--- src/rtl/fifo_read_prefetch_pkg.sv ---
// rtl/fifo_read_prefetch_pkg.sv - shared async-FIFO constants for the read-side prefetch stage
package fifo_read_prefetch_pkg;

    // Widths shared with the read/write pointer handlers
    localparam int DEFAULT_DATA_WIDTH    = 32;
    localparam int DEFAULT_POINTER_WIDTH = 3;

    // Buffered-word count encoding for the 2-entry prefetch buffer
    typedef logic [1:0] cnt_t;

    localparam cnt_t CNT_0 = 2'd0;
    localparam cnt_t CNT_1 = 2'd1;
    localparam cnt_t CNT_2 = 2'd2;

    // True when another word can be accepted without overrunning the buffer
    function automatic logic cnt_has_room(input cnt_t cnt);
        return (cnt < CNT_2);
    endfunction

endpackage

--- src/rtl/fifo_read_prefetch_if.sv ---
// rtl/fifo_read_prefetch_if.sv - consumer-side valid/ready stream of the read prefetch stage
interface fifo_read_prefetch_if
    import fifo_read_prefetch_pkg::*;
#(
    parameter int data_width = DEFAULT_DATA_WIDTH
) ();

    logic                  out_valid;
    logic [data_width-1:0] out_data;
    logic                  out_ready;

    // Producer side: the prefetch stage
    modport master (
        output out_valid,
        output out_data,
        input  out_ready
    );

    // Consumer side: the crossbar
    modport slave (
        input  out_valid,
        input  out_data,
        output out_ready
    );

endinterface

--- src/rtl/fifo_read_prefetch_skid_reg.sv ---
// rtl/fifo_read_prefetch_skid_reg.sv - 2-entry head/tail register pair with enq/deq/flush control
module fifo_out_skid_reg
    import fifo_read_prefetch_pkg::*;
#(
    parameter int data_width = DEFAULT_DATA_WIDTH
) (
    input  logic                  clk,
    input  logic                  nrst,
    input  logic                  enq,
    input  logic [data_width-1:0] wdata,
    input  logic                  flush,
    input  logic                  out_ready,
    output logic                  out_valid,
    output logic [data_width-1:0] out_data,
    output cnt_t                  count
);

    cnt_t                  count_q, count_d;
    logic [data_width-1:0] head_q, head_d;
    logic [data_width-1:0] tail_q, tail_d;
    logic                  deq;

    assign deq = (count_q != CNT_0) & out_ready;

    // State register: count plus the head/tail data entries
    always_ff @(posedge clk) begin
        if (!nrst) begin
            count_q <= CNT_0;
            head_q  <= '0;
            tail_q  <= '0;
        end else begin
            count_q <= count_d;
            head_q  <= head_d;
            tail_q  <= tail_d;
        end
    end

    // Next-state: occupancy transitions; flush wins and drops everything buffered
    always_comb begin
        count_d = count_q;
        if (flush) begin
            count_d = CNT_0;
        end else begin
            case (count_q)
                CNT_0: begin
                    if (enq) begin
                        count_d = CNT_1;
                    end
                end
                CNT_1: begin
                    if (enq && !deq) begin
                        count_d = CNT_2;
                    end else if (!enq && deq) begin
                        count_d = CNT_0;
                    end
                end
                CNT_2: begin
                    if (deq) begin
                        count_d = CNT_1;
                    end
                end
                default: begin
                    count_d = CNT_0;
                end
            endcase
        end
    end

    // Data path: head always holds the older word; tail is written only when head stays occupied
    always_comb begin
        head_d = head_q;
        tail_d = tail_q;
        if (!flush) begin
            case (count_q)
                CNT_0: begin
                    if (enq) begin
                        head_d = wdata;
                    end
                end
                CNT_1: begin
                    if (enq && deq) begin
                        head_d = wdata;
                    end else if (enq) begin
                        tail_d = wdata;
                    end
                end
                CNT_2: begin
                    if (deq) begin
                        head_d = tail_q;
                    end
                end
                default: begin
                    head_d = head_q;
                end
            endcase
        end
    end

    // Outputs come straight from registers so the consumer sees no combinational path
    always_comb begin
        out_valid = (count_q != CNT_0);
        out_data  = head_q;
        count     = count_q;
    end

endmodule

--- src/rtl/fifo_read_prefetch.sv ---
// rtl/fifo_read_prefetch.sv - read-side prefetch stage turning pop/empty into a registered valid/ready stream
module fifo_read_prefetch
    import fifo_read_prefetch_pkg::*;
#(
    parameter int data_width    = DEFAULT_DATA_WIDTH,
    parameter int pointer_width = DEFAULT_POINTER_WIDTH
) (
    input  logic                     clk_rx,
    input  logic                     nrst_rx,
    input  logic                     empty,
    input  logic [pointer_width-1:0] read_pointer,
    output logic [pointer_width-1:0] rd_addr,
    input  logic [data_width-1:0]    rdata,
    output logic                     pop,
    input  logic                     flush,
    output logic [1:0]               occupancy,
    fifo_read_prefetch_if.master     out_if
);

    cnt_t                  count;
    logic                  skid_valid;
    logic [data_width-1:0] skid_data;

    // Pop depends only on local occupancy, never on out_ready, so the handler path stays short
    always_comb begin
        pop       = ~empty & cnt_has_room(count) & ~flush & nrst_rx;
        rd_addr   = read_pointer;
        occupancy = count;
    end

    fifo_out_skid_reg #(
        .data_width (data_width)
    ) u_skid (
        .clk       (clk_rx),
        .nrst      (nrst_rx),
        .enq       (pop),
        .wdata     (rdata),
        .flush     (flush),
        .out_ready (out_if.out_ready),
        .out_valid (skid_valid),
        .out_data  (skid_data),
        .count     (count)
    );

    // Drive the consumer stream from the registered buffer head
    always_comb begin
        out_if.out_valid = skid_valid;
        out_if.out_data  = skid_data;
    end

endmodule

--- src/flat_wrapper.sv ---
// flat-port wrapper written by rule: the top's interface ports become plain ports
module fifo_read_prefetch_flat import fifo_read_prefetch_pkg::*;
#(
    parameter int data_width    = DEFAULT_DATA_WIDTH,
    parameter int pointer_width = DEFAULT_POINTER_WIDTH
)
  (clk_rx, nrst_rx, empty, read_pointer, rd_addr, rdata, pop, flush, occupancy, out_if_out_valid, out_if_out_data, out_if_out_ready);
  fifo_read_prefetch_if #(.data_width(data_width)) out_if_i ();
  input  logic clk_rx;
  input  logic nrst_rx;
  input  logic empty;
  input  logic [pointer_width-1:0] read_pointer;
  output logic [pointer_width-1:0] rd_addr;
  input  logic [data_width-1:0] rdata;
  output logic pop;
  input  logic flush;
  output logic [1:0] occupancy;
  output wire logic [$bits(out_if_i.out_valid)-1:0] out_if_out_valid;
  output wire logic [$bits(out_if_i.out_data)-1:0] out_if_out_data;
  input wire logic [$bits(out_if_i.out_ready)-1:0] out_if_out_ready;
  assign out_if_out_valid = out_if_i.out_valid;
  assign out_if_out_data = out_if_i.out_data;
  assign out_if_i.out_ready = out_if_out_ready;
  fifo_read_prefetch #(.data_width(data_width), .pointer_width(pointer_width)) u_core (.clk_rx(clk_rx), .nrst_rx(nrst_rx), .empty(empty), .read_pointer(read_pointer), .rd_addr(rd_addr), .rdata(rdata), .pop(pop), .flush(flush), .occupancy(occupancy), .out_if(out_if_i));
endmodule
--- config.mk ---
export PLATFORM = ihp-sg13g2
export DESIGN_NAME = fifo_read_prefetch_flat
export DESIGN_NICKNAME = d
export VERILOG_FILES = /design/src/rtl/fifo_read_prefetch_pkg.sv /design/src/rtl/fifo_read_prefetch_if.sv /design/src/rtl/fifo_read_prefetch_skid_reg.sv /design/src/rtl/fifo_read_prefetch.sv /design/src/flat_wrapper.sv
export SDC_FILE = /design/constraint.sdc
export NUM_CORES = 1
export LEC_CHECK = 0
export BUFFER_PORTS_ARGS = -buffer_cell sg13g2_buf_4
export CORE_ASPECT_RATIO = 2
export CORE_UTILIZATION = 45
export CTS_CLUSTER_SIZE = 7
export DETAILED_ROUTE_END_ITERATION = 16
export PLACE_DENSITY = 0.69
export SLEW_MARGIN = 15
export SYNTH_ARGS = -nofsm -noshare
export SYNTH_HDL_FRONTEND = slang
export SYNTH_HIERARCHICAL = 1
export SYNTH_SLANG_ARGS = --single-unit
--- constraint.sdc ---
create_clock -name clk_rx -period 1.4 [get_ports clk_rx]
set_input_delay 0.14 -clock clk_rx [delete_from_list [all_inputs] [get_ports clk_rx]]
set_output_delay 0.14 -clock clk_rx [all_outputs]
set_load 0.005 [all_outputs]
* Word level (Yosys, flattened, before mapping)
Index checks and enable logic that the tools add are counted.
** Operators by class
- Magnitude comparators :: 1
- Eq/ne operators :: 6
- Multiplexer cells :: 9
- Bitwise gates (word level) :: 8
- Reduce and logical (&&, ||, !) cells :: 12
** Operators with widths (count)
- $mux 32 :: 3
- $pmux 32 s3 :: 1
- $mux 2 :: 4
- $ne 2x2->1 const B :: 3
- $pmux 2 s3 :: 1
- $reduce_and 5->1 :: 1
- $and 1x1->1 :: 4
- $not 1->1 :: 4
- $reduce_and 4->1 :: 1
- $logic_and 1x1->1 :: 3
- $ne 3x3->1 const B :: 1
- $reduce_and 3->1 :: 1
- $reduce_bool 3->1 :: 1
- $eq 2x1->1 const B :: 1
- $eq 2x2->1 const B :: 1
- $logic_not 1->1 :: 2
- $logic_not 2->1 :: 1
- $lt 2x2->1 const B :: 1
- $reduce_bool 2->1 :: 1
- $reduce_or 2->1 :: 1
** Storage, ports and cells
- Flip-flop bits (word level) :: 66
- Input bits :: 40
- Output and inout port bits :: 39

* Logic depth before layout (Yosys ltp)
Gate-level depths: netlist of run 1.
- Word-level depth :: 9
- Gate-level depth with buffers :: 8
- Gate-level depth less buffers :: 6

* Cells and area by module
Netlist of run 1, hierarchy kept.
** Modules (own cells, without submodules)
- fifo_out_skid_reg :: instances 1, cells each 300, area each 5856.8 sq um, sequential area each 3233.3 sq um
- fifo_read_prefetch :: instances 1, cells each 5, area each 50.8 sq um, sequential area each 0.0 sq um

* Least setup slack after synthesis of run 1
OpenSTA, ideal clock, no wires.
- Kind :: reg2reg
- Start :: reg u_core.u_skid.count_q[1], in the netlist u_core/u_skid/count[1]
- End :: reg u_core.u_skid.tail_q[10]
- Data arrival time :: 1260 ps
- Setup slack :: 23 ps
- Cell stages (with the launch flop) :: 7
- Cells stage by stage :: dfrbpq_1 nor4_2 inv_1 nor4_2 buf_8 mux2_1 and2_1
** Between the ends
- Cells in the longest elaborated chain, start to end :: 7
** Ends and longest elaborated chain
- start, declared :: line fifo_read_prefetch_skid_reg.sv:18 : cnt_t count_q, count_d;
- start signal, assigned :: line fifo_read_prefetch_skid_reg.sv:32 : count_q <= count_d;
- $lt 2x2->1 (*) :: line fifo_read_prefetch_pkg.sv:17 : return (cnt < CNT_2);
- $and 1x1->1 (*) (3 in series) :: line fifo_read_prefetch.sv:26 : pop = ~empty & cnt_has_room(count) & ~flush & nrst_rx;
- via pop :: line flat_wrapper.sv:15 : output logic pop;
- $logic_and 1x1->1 :: line fifo_read_prefetch_skid_reg.sv:81 : if (enq && deq) begin
- $not 1->1 (no line)
- $reduce_and 4->1 (no line) (*)
- end signal, assigned :: line fifo_read_prefetch_skid_reg.sv:34 : tail_q <= tail_d;
- end, declared :: line fifo_read_prefetch_skid_reg.sv:20 : logic [data_width-1:0] tail_q, tail_d;
Mark *: on every way through the listed nets, which the timed path passes. The rest lies on a longest branch.
A chain may end at the register's enable or synchronous reset.

* Final worst setup path of run 1
- Start :: reg u_core.u_skid.count_q[1], in the netlist u_core/u_skid/count[1]
- End :: reg u_core.u_skid.head_q[19], in the netlist u_core/u_skid/out_data[19]
** Between the ends
- Cells in the longest elaborated chain, start to end :: 7
** Ends and longest elaborated chain
- $lt 2x2->1 :: line fifo_read_prefetch_pkg.sv:17
- $and 1x1->1 (3 in series) :: line fifo_read_prefetch.sv:26
- $logic_and 1x1->1 :: line fifo_read_prefetch_skid_reg.sv:81
- $ne 2x2->1 (no line)
- $reduce_and 5->1 (no line)
- end signal, assigned :: line fifo_read_prefetch_skid_reg.sv:29 : head_q <= '0;
- end signal, assigned :: line fifo_read_prefetch_skid_reg.sv:33 : head_q <= head_d;
- end, declared :: line fifo_read_prefetch_skid_reg.sv:19 : logic [data_width-1:0] head_q, head_d;
Several ways; a longest one is shown, not always the timed one.

==> flow_metrics.tcl, run 1 <==
set metrics [dict create \
    initial_core_util 0.461 \
    final_nets 515 \
    drv_fanout 1 \
    taps 0 \
    grt_pass1_vias 2570 \
    dieHeight_um 197 \
    yosysSeqAreaShare 0.547 \
    period_share 0.929 \
    antenna_cells 0 \
    synth_area_leader_cell "dfrbpq_1" \
    fin_util 0.653 \
    drt-total-wl_um 10400 \
    synth_area_leaders "dfrbpq_1 55%, mux2_1 19%, a21oi_1 5.1%" \
    globalRouteTotalUtil 0.0679 \
    io_buffer_count 72 \
    die_area_sq_mm 0.0229 \
    post-route-min-period_ns 1.30 \
    ys_warn_count 5 \
    ant_nets 0 \
    critPathMaxFanout 8 \
    dr.pass1.iters 4 \
    required_ns 1.57 \
    fill_cells 646 \
    core_sq_mm 0.0128 \
    via_per_inst 4.94 \
    wl_metal3_um 3960 \
    fmaxAchievable_ghz 0.769 \
    gp_congestion 0.493 \
    cts_tree "built" \
    grt_overflow 0 \
    end_kind "flip-flop" \
    synth_area_sq_mm 0.00591 \
    violations "fanout limit" \
    hp-class "input pin to flip-flop" \
    routedWlPerCell_um 21.3 \
    maxCapViolations 0 \
    post-cts-setup-buffers 0 \
    timing.setup.tns_ns 0 \
    dp_hpwl_um 8280 \
    grt_pass1_wl_um 16800 \
    grt_start_max_net_pins 17 \
    ys_ff_latch 66 \
    wl_metal4_um 125 \
    slew_viol_final 0 \
    postCtsHoldBufs 0 \
    htreeDepth 4 \
    num_vias 2407 \
    hold_violations 0 \
    yosysMostFrequentCell "dfrbpq_1" \
    synth_cell_types 20 \
    io_pins 79 \
    drtIter0Drc 74 \
    metal2_length_um 6300 \
    synthFlopType "dfrbpq_1" \
    avgSynthCellArea_sq_um 19.4 \
    dieWidth_um 116 \
    finalClockSkew_ns 0.00392 \
    synthTopCellsByCount "66 x dfrbpq_1, 62 x mux2_1, 35 x inv_1" \
    worstSetupPathType "flip-flop to flip-flop" \
    cellLeakagePower_nw 341 \
    outcome "finished with violations" \
    ir_drop_mv 9.09 \
    p_per_area_mw_per_mm2 635 \
    synth_top_cell_area_share 0.547 \
    rsz0062_at_grt "false" \
    syn_inst 305 \
    clock_sinks 66 \
    clkSlewWorstSetupHoldPaths_ns 0.03 \
    syn_to_final_growth_pct 41.6 \
    clock_latency_ns 0.29 \
    antenna_found_initial 0 \
    critPathArrivalTime_ns 1.47 \
    drive_gt1_frac 0.228 \
    ctsResizeCount 0 \
    slew-limit-headroom 0.932 \
    rows 42 \
    critPathLaunchType "flip-flop" \
    worst_slew_pin_slew_ns 0.170 \
    cts_buffers 17 \
    drc 0 \
    clockBufferDepth 2 \
    setup_viol 0 \
    cts_root_buf "buf_8" \
]
-- final timing paths --
kind                                                 start                          to  slack [ns]  depth (start not counted)
worst min-delay path                               nrst_rx   u_core/u_skid/out_data[1]        0.02                          3
worst max-delay path                u_core/u_skid/count[1]  u_core/u_skid/out_data[19]         0.1                          8
worst min register to register  u_core/u_skid/out_data[31]  u_core/u_skid/out_data[31]        0.29                          2
worst max register to register      u_core/u_skid/count[1]  u_core/u_skid/out_data[19]         0.1                          8
-- cells by family after synthesis --
group | count (synthesis) | synth area share
AO/OA/AOI/OAI | 68 | 0.105
buffers and inverters | 60 | 0.0728
flip-flops | 66 | 0.547
multiplexers | 65 | 0.201
other | 1 | 0.00123
AND/OR/NAND/NOR | 45 | 0.0731
-- final cells by class --
cell class / instances / area, sq um / share of cell area
clock buffers: 17 / 749 / 0.0896
flip-flops and latches: 66 / 3230 / 0.386
multi-input cells: 178 / 2240 / 0.268
clock inverters: 14 / 76.2 / 0.00911
repair buffers: 110 / 1390 / 0.166
tie cells: 66 / 479 / 0.0573
inverters: 36 / 198 / 0.0236
-- flip-flops by register name, summed over array words and instances, names as in the netlist --
register / cells
u_core/u_skid/count: 2
u_core/u_skid/out_data: 32
u_core/u_skid/tail_q: 32
-- placed cells by master, fill, tap and decap left out --
cell       n
buf_2      8
nand2b_2   1
a22oi_1    2
tiehi     66
inv_2      1
mux2_1    62
nor4_2     2
buf_4     75
nor2b_1    1
inv_1     49
buf_1     25
and2_1    32
nand2b_1   2
buf_8      3
nand2_1    3
or2_2      1
nor2b_2    1
a21oi_1   33
nor2_1     2
dfrbpq_1  66
o21ai_1   33
buf_16    16
mux2_2     3
-- power by group --
group	switching [mW]	total (mW)	internal, mW
clock network	0.677	2.41	1.74
registers	0.0166	2.63	2.62
logic	0.120	0.267	0.147
total	0.814	5.31	4.50
-- metrics by stage --
stage                     total power [mW]  hold slack (ns)  cells  setup slack (ns)  cell area (sq um)
after global routing                  5.47          0.00337    487           0.00855               8370
after CTS                             5.36          0.00977    487            0.0477               8360
after global placement                2.92            0.279    456            0.0883               7530
final                                 5.31           0.0176    487            0.0991               8370
after detailed placement              2.92            0.280    456            0.0224               7530
after floorplan                       2.76            0.241    370            0.0230               6380
-- routing by layer --
| metal | part of all wire | track usage |
|---|---|---|
| Metal2 | 0.61 | 0.190 |
| Metal3 | 0.38 | 0.0934 |
| Metal4 | 0.012 | 0.00125 |
| Metal5 | 0 | 0 |
-- worst max-delay path, cell delays in order, from the launching register on --
cell	delay, ns
dfrbpq_1	0.23
nor4_2	0.07
buf_2	0.10
mux2_2	0.14
a22oi_1	0.13
buf_4	0.16
buf_1	0.15
buf_1	0.13
a21oi_1	0.07
Power figures use the tool's default switching activity.
==> run 2, diff against run 1 <==
--- a/config.mk
+++ b/config.mk
@@ -6,10 +6,13 @@
 export NUM_CORES = 1
 export LEC_CHECK = 0
 export BUFFER_PORTS_ARGS = -buffer_cell sg13g2_buf_4
+export CAP_MARGIN = 20
 export CORE_ASPECT_RATIO = 2
 export CORE_UTILIZATION = 45
+export CTS_BUF_LIST = sg13g2_buf_8
 export CTS_CLUSTER_SIZE = 7
 export DETAILED_ROUTE_END_ITERATION = 16
+export GPL_TIMING_DRIVEN = 0
 export PLACE_DENSITY = 0.69
 export SLEW_MARGIN = 15
 export SYNTH_ARGS = -nofsm -noshare
==> flow_metrics.tcl, run 2 (synthesized netlist as in run 1, its figures left out) <==
set metrics [dict create \
    num_vias 2473 \
    cellLeakagePower_nw 337 \
    path_common_cell "buf_8" \
    htreeDepth 4 \
    fmaxAchievable_ghz 0.760 \
    ir_drop_mv 7.64 \
    antenna_found_initial 0 \
    clock_latency_ns 0.23 \
    gp_congestion 0.521 \
    power_switching_mw 0.688 \
    end_kind "flip-flop" \
    worst_slew_pin_slew_ns 0.234 \
    io_buffer_count 75 \
    grt_overflow 0 \
    dp_hpwl_um 8850 \
    hp-class "input pin to flip-flop" \
    clockBufferDepth 2 \
    grt_start_max_net_pins 17 \
    critPathArrivalTime_ns 1.43 \
    final_cell_mix "79 x buf_4, 66 x tiehi, 65 x dfrbpq_1" \
    initial_core_util 0.461 \
    critPathBufInv 5 \
    cts_tree "built" \
    via_per_inst 4.85 \
    p_per_area_mw_per_mm2 527 \
    die_area_sq_mm 0.0229 \
    post-route-min-period_ns 1.32 \
    fill_cells 659 \
    grt_pass1_wl_um 17200 \
    critPathMaxFanout 8 \
    regArea_sq_mm 0.00324 \
    dp.cells 465 \
    drc 0 \
    worstSetupPathType "flip-flop to flip-flop" \
    cts_root_buf "buf_8" \
    dieHeight_um 197 \
    path_cells "nor4_2 -> buf_2 -> inv_1 -> nor4_2 -> buf_8 -> buf_8 -> buf_8 -> mux2_1 -> and2_1" \
    slew_viol_final 0 \
    p_comb_frac 0.065 \
    dr.pass1.iters 4 \
    required_ns 1.51 \
    final_nets 538 \
    finalClockSkew_ns 0.00344 \
    drt-total-wl_um 11100 \
    hold_violations 0 \
    cts_buffers 17 \
    taps 0 \
    intPower_mw 3.69 \
    syn_to_final_growth_pct 40.6 \
    antenna_cells 0 \
    routedWlPerCell_um 21.8 \
    crit_family "buffers and inverters" \
    clock_sinks 66 \
    drv_fanout 1 \
    fin_cells 510 \
    slew-limit-headroom 0.907 \
    violations "fanout limit" \
    ant_nets 0 \
    postCtsHoldBufs 0 \
    core_sq_mm 0.0128 \
    dieWidth_um 116 \
    maxCapViolations 0 \
    grt_pass1_vias 2597 \
    period_share 0.940 \
    rows 42 \
    slowest_delay_ns 0.21 \
    rsz0062_at_grt "false" \
    final_common_cell "buf_4" \
    drtIter0Drc 83 \
    multi_input_area_sq_mm 0.00224 \
    crit_slowest_cell "dfrbpq_2" \
    clkSlewWorstSetupHoldPaths_ns 0.03 \
    seq_power_share 0.601 \
    critPathLaunchType "flip-flop" \
    total_power_mw 4.37 \
    setup_viol 0 \
    drive_gt1_frac 0.245 \
    io_pins 79 \
    pwr-share-clk 0.333 \
    power.share.switching 0.157 \
    outcome "finished with violations" \
    globalRouteTotalUtil 0.0710 \
]
run 2: cell count changes in the layout (fill, tap and decap cells not counted), sizes merged:
cell / change
buf: +23
run 2: what timing repair did:
action	in CTS	in global routing
resized for setup	8	18
pin swaps	2	2
setup endpoints to repair	61	53
hold endpoints to repair	0	0
setup buffers	12	4
run 2: final timing paths:
kind,from,endpoint,slack [ns],depth (start not counted)
worst max register to register,u_core/u_skid/count[1],u_core/u_skid/tail_q[5],0.08,9
worst min-delay path,nrst_rx,u_core/u_skid/count[0],0.10,3
worst max-delay path,u_core/u_skid/count[1],u_core/u_skid/tail_q[5],0.08,9
worst min register to register,u_core/u_skid/out_data[14],u_core/u_skid/out_data[14],0.29,2
run 2: power groups by stage:
stage	Combinational, mW	Sequential (mW)	Clock (mW)
final	0.285	2.63	1.46
after floorplan	0.114	2.65	0
after CTS	0.283	2.63	1.50
after detailed placement	0.276	2.65	0
after global placement	0.263	2.65	0
after global routing	0.316	2.63	1.57
run 2: area by class of cell:
cell class              instances  share of cell area
flip-flops and latches         66               0.390
multi-input cells             178               0.270
repair buffers                109               0.173
tie cells                      66              0.0577
clock buffers                  17              0.0483
plain buffers                  24              0.0284
inverters                      36              0.0238
clock inverters                14             0.00918
run 2: per-layer routing:
layer	GRT usage	wire length (um)	vias up
Metal5	0	0	-
Metal4	0	89	0
Metal3	0.100	4330	18
Metal2	0.196	6700	1055
Metal1	-	-	1400
run 2: worst register-to-register path: cells and delay by family (launching register included):
| family | cells | stage delay, ns |
|---|---|---|
| buffers and inverters | 5 | 0.45 |
| AND/OR/NAND/NOR | 3 | 0.37 |
| flip-flops | 1 | 0.21 |
| multiplexers | 1 | 0.16 |
run 2: through the flow:
step | TNS [ns] | setup slack (ns) | util | instance area (sq um) | hold slack, ns
finish | 0 | 0.0837 | 0.649 | 8300 | 0.100
global placement | -5.75 | -0.178 | 0.583 | 7470 | 0.278
global route | 0 | 0.00340 | 0.649 | 8300 | 0.0843
floorplan | 0 | 0.0230 | - | 6380 | 0.241
detailed placement | -17.69 | -0.465 | 0.595 | 7610 | 0.281
CTS | 0 | 0.00121 | 0.641 | 8210 | 0.0822
==> run 3, diff against run 2 <==
--- a/config.mk
+++ b/config.mk
@@ -13,7 +13,7 @@
 export CTS_CLUSTER_SIZE = 7
 export DETAILED_ROUTE_END_ITERATION = 16
 export GPL_TIMING_DRIVEN = 0
-export PLACE_DENSITY = 0.69
+export PLACE_DENSITY = 0.72
 export SLEW_MARGIN = 15
 export SYNTH_ARGS = -nofsm -noshare
 export SYNTH_HDL_FRONTEND = slang
==> constraint.sdc (replaced) <==
create_clock -name clk_rx -period 1.1 [get_ports clk_rx]
set_input_delay 0.11 -clock clk_rx [delete_from_list [all_inputs] [get_ports clk_rx]]
set_output_delay 0.11 -clock clk_rx [all_outputs]
set_load 0.005 [all_outputs]
==> flow_metrics.tcl, run 3 (synthesized netlist as in run 1, its figures left out) <==
set metrics [dict create \
    final_nets 543 \
    antenna_found_initial 0 \
    num_vias 2524 \
    routedWlPerCell_um 23.2 \
    critPathLaunchType "flip-flop" \
    grt_pass1_vias 2794 \
    rows 42 \
    grt_start_max_net_pins 17 \
    via_per_inst 4.90 \
    fmaxAchievable_ghz 0.762 \
    dieHeight_um 197 \
    cts_buffers 17 \
    die_area_sq_mm 0.0229 \
    final_cell_mix "78 x buf_4, 66 x tiehi, 65 x dfrbpq_1" \
    clkSlewWorstSetupHoldPaths_ns 0.03 \
    critPathArrivalTime_ns 1.42 \
    holdPathEnd "u_core/u_skid/count[0]" \
    critPathMaxFanout 8 \
    setup_viol 64 \
    r2r-end "u_core/u_skid/tail_q[19]" \
    final_common_cell "buf_4" \
    drc 0 \
    io_buffer_count 75 \
    dieWidth_um 116 \
    cellLeakagePower_nw 314 \
    clockBufferDepth 2 \
    drv_fanout 1 \
    slew_viol_final 0 \
    dr.pass1.iters 4 \
    htreeDepth 4 \
    maxCapViolations 0 \
    drt-total-wl_um 12000 \
    drtIter0Drc 149 \
    ir_drop_mv 7.29 \
    hp-class "input pin to flip-flop" \
    worst_slack_ns -0.212 \
    worstSetupPathType "flip-flop to flip-flop" \
    dp_hpwl_um 8970 \
    ant_nets 0 \
    postCtsHoldBufs 0 \
    post-route-min-period_ns 1.31 \
    grt_overflow 0 \
    globalRouteTotalUtil 0.0761 \
    slew-limit-headroom 0.923 \
    end_kind "flip-flop" \
    grt_pass1_wl_um 18700 \
    taps 0 \
    initial_core_util 0.461 \
    period_share 1.19 \
    syn_to_final_growth_pct 52.1 \
    multi_input_area_sq_mm 0.00230 \
    r2r_start "u_core/u_skid/count[1]" \
    fill_cells 622 \
    hold_depth 3 \
    regArea_sq_mm 0.00324 \
    reg2reg_slack_ns -0.21 \
    reg2regPathDepth 9 \
    p_per_area_mw_per_mm2 630 \
    fin_util 0.702 \
    core_sq_mm 0.0128 \
    hp-start "nrst_rx" \
    rsz0062_at_grt "true" \
    finalClockSkew_ns 0.00230 \
    cts_root_buf "buf_8" \
    clock_latency_ns 0.23 \
    antenna_cells 0 \
    io_pins 79 \
    clock_sinks 66 \
    required_ns 1.21 \
    timing.setup.tns_ns -10.70 \
    violations "fanout limit, setup timing" \
    worst_slew_pin_slew_ns 0.193 \
    hold_violations 0 \
    cts_tree "built" \
    gp_congestion 0.532 \
    drive_gt1_frac 0.283 \
    outcome "finished with violations" \
]
==> run 3: worst max-delay path: stages, from the launching register on <==
cell      delay, ns
dfrbpq_2       0.19
nor4_2         0.15
buf_1          0.12
inv_2          0.03
nor4_2         0.18
buf_8          0.14
buf_8          0.08
buf_16         0.07
mux2_1         0.16
and2_1         0.08
==> run 3: what timing repair did <==
action,CTS,global route
gates resized for setup,67,16
setup buffers,16,6
pin swaps,34,5
setup endpoints to repair,64,64
gates cloned,0,0
==> run 3: per-layer routing <==
| metal | routed length (um) | GRT usage | vias up | part of all wire |
|---|---|---|---|---|
| Metal1 | - | - | 1413 | - |
| Metal2 | 7330 | 0.219 | 1086 | 0.61 |
| Metal3 | 4470 | 0.101 | 25 | 0.37 |
| Metal4 | 157 | 0 | 0 | 0.013 |
| Metal5 | 0 | 0 | - | 0 |
==> run 3: area by class of cell <==
cell class | count | share of cell area
clock inverter | 14 | 0.00848
multi-input combinational | 178 | 0.256
inverter | 36 | 0.0222
buffer | 23 | 0.0422
timing repair buffer | 115 | 0.213
sequential | 66 | 0.360
tie | 66 | 0.0533
clock buffer | 17 | 0.0446
==> run 3: how the worst max path moves through the flow <==
| stage | from | end | slack (ns) | cells after the start |
|---|---|---|---|---|
| finish | u_core/u_skid/count[1] | u_core/u_skid/tail_q[19] | -0.21 | 9 |
| global route | u_core/u_skid/count[1] | u_core/u_skid/tail_q[27] | -0.28 | 9 |
| CTS | u_core/u_skid/count[1] | u_core/u_skid/tail_q[13] | -0.19 | 9 |
| detailed placement | nrst_rx | u_core/u_skid/tail_q[29] | -0.76 | 9 |
| global placement | nrst_rx | u_core/u_skid/tail_q[24] | -0.43 | 8 |
| floorplan | u_core/u_skid/count[1] | u_core/u_skid/tail_q[10] | -0.20 | 6 |
==> run 3: power breakdown <==
part	internal [mW]	switching, mW	total, mW
combinational	0.269	0.184	0.453
sequential	3.33	0.0217	3.35
clock	1.16	0.694	1.85
==> run 3: per-stage QoR <==
stage	instance area [sq um]	worst slack, ns	power [mW]	hold WS (ns)	cells
5_1_grt	8980	-0.284	5.85	0.0512	515
3_5_place_dp	7640	-0.756	3.73	0.281	465
6_report	8980	-0.212	5.66	0.0683	515
4_1_cts	8870	-0.185	5.69	0.0566	511
3_3_place_gp	7490	-0.430	3.71	0.279	445
2_1_floorplan	6400	-0.202	3.52	0.211	370
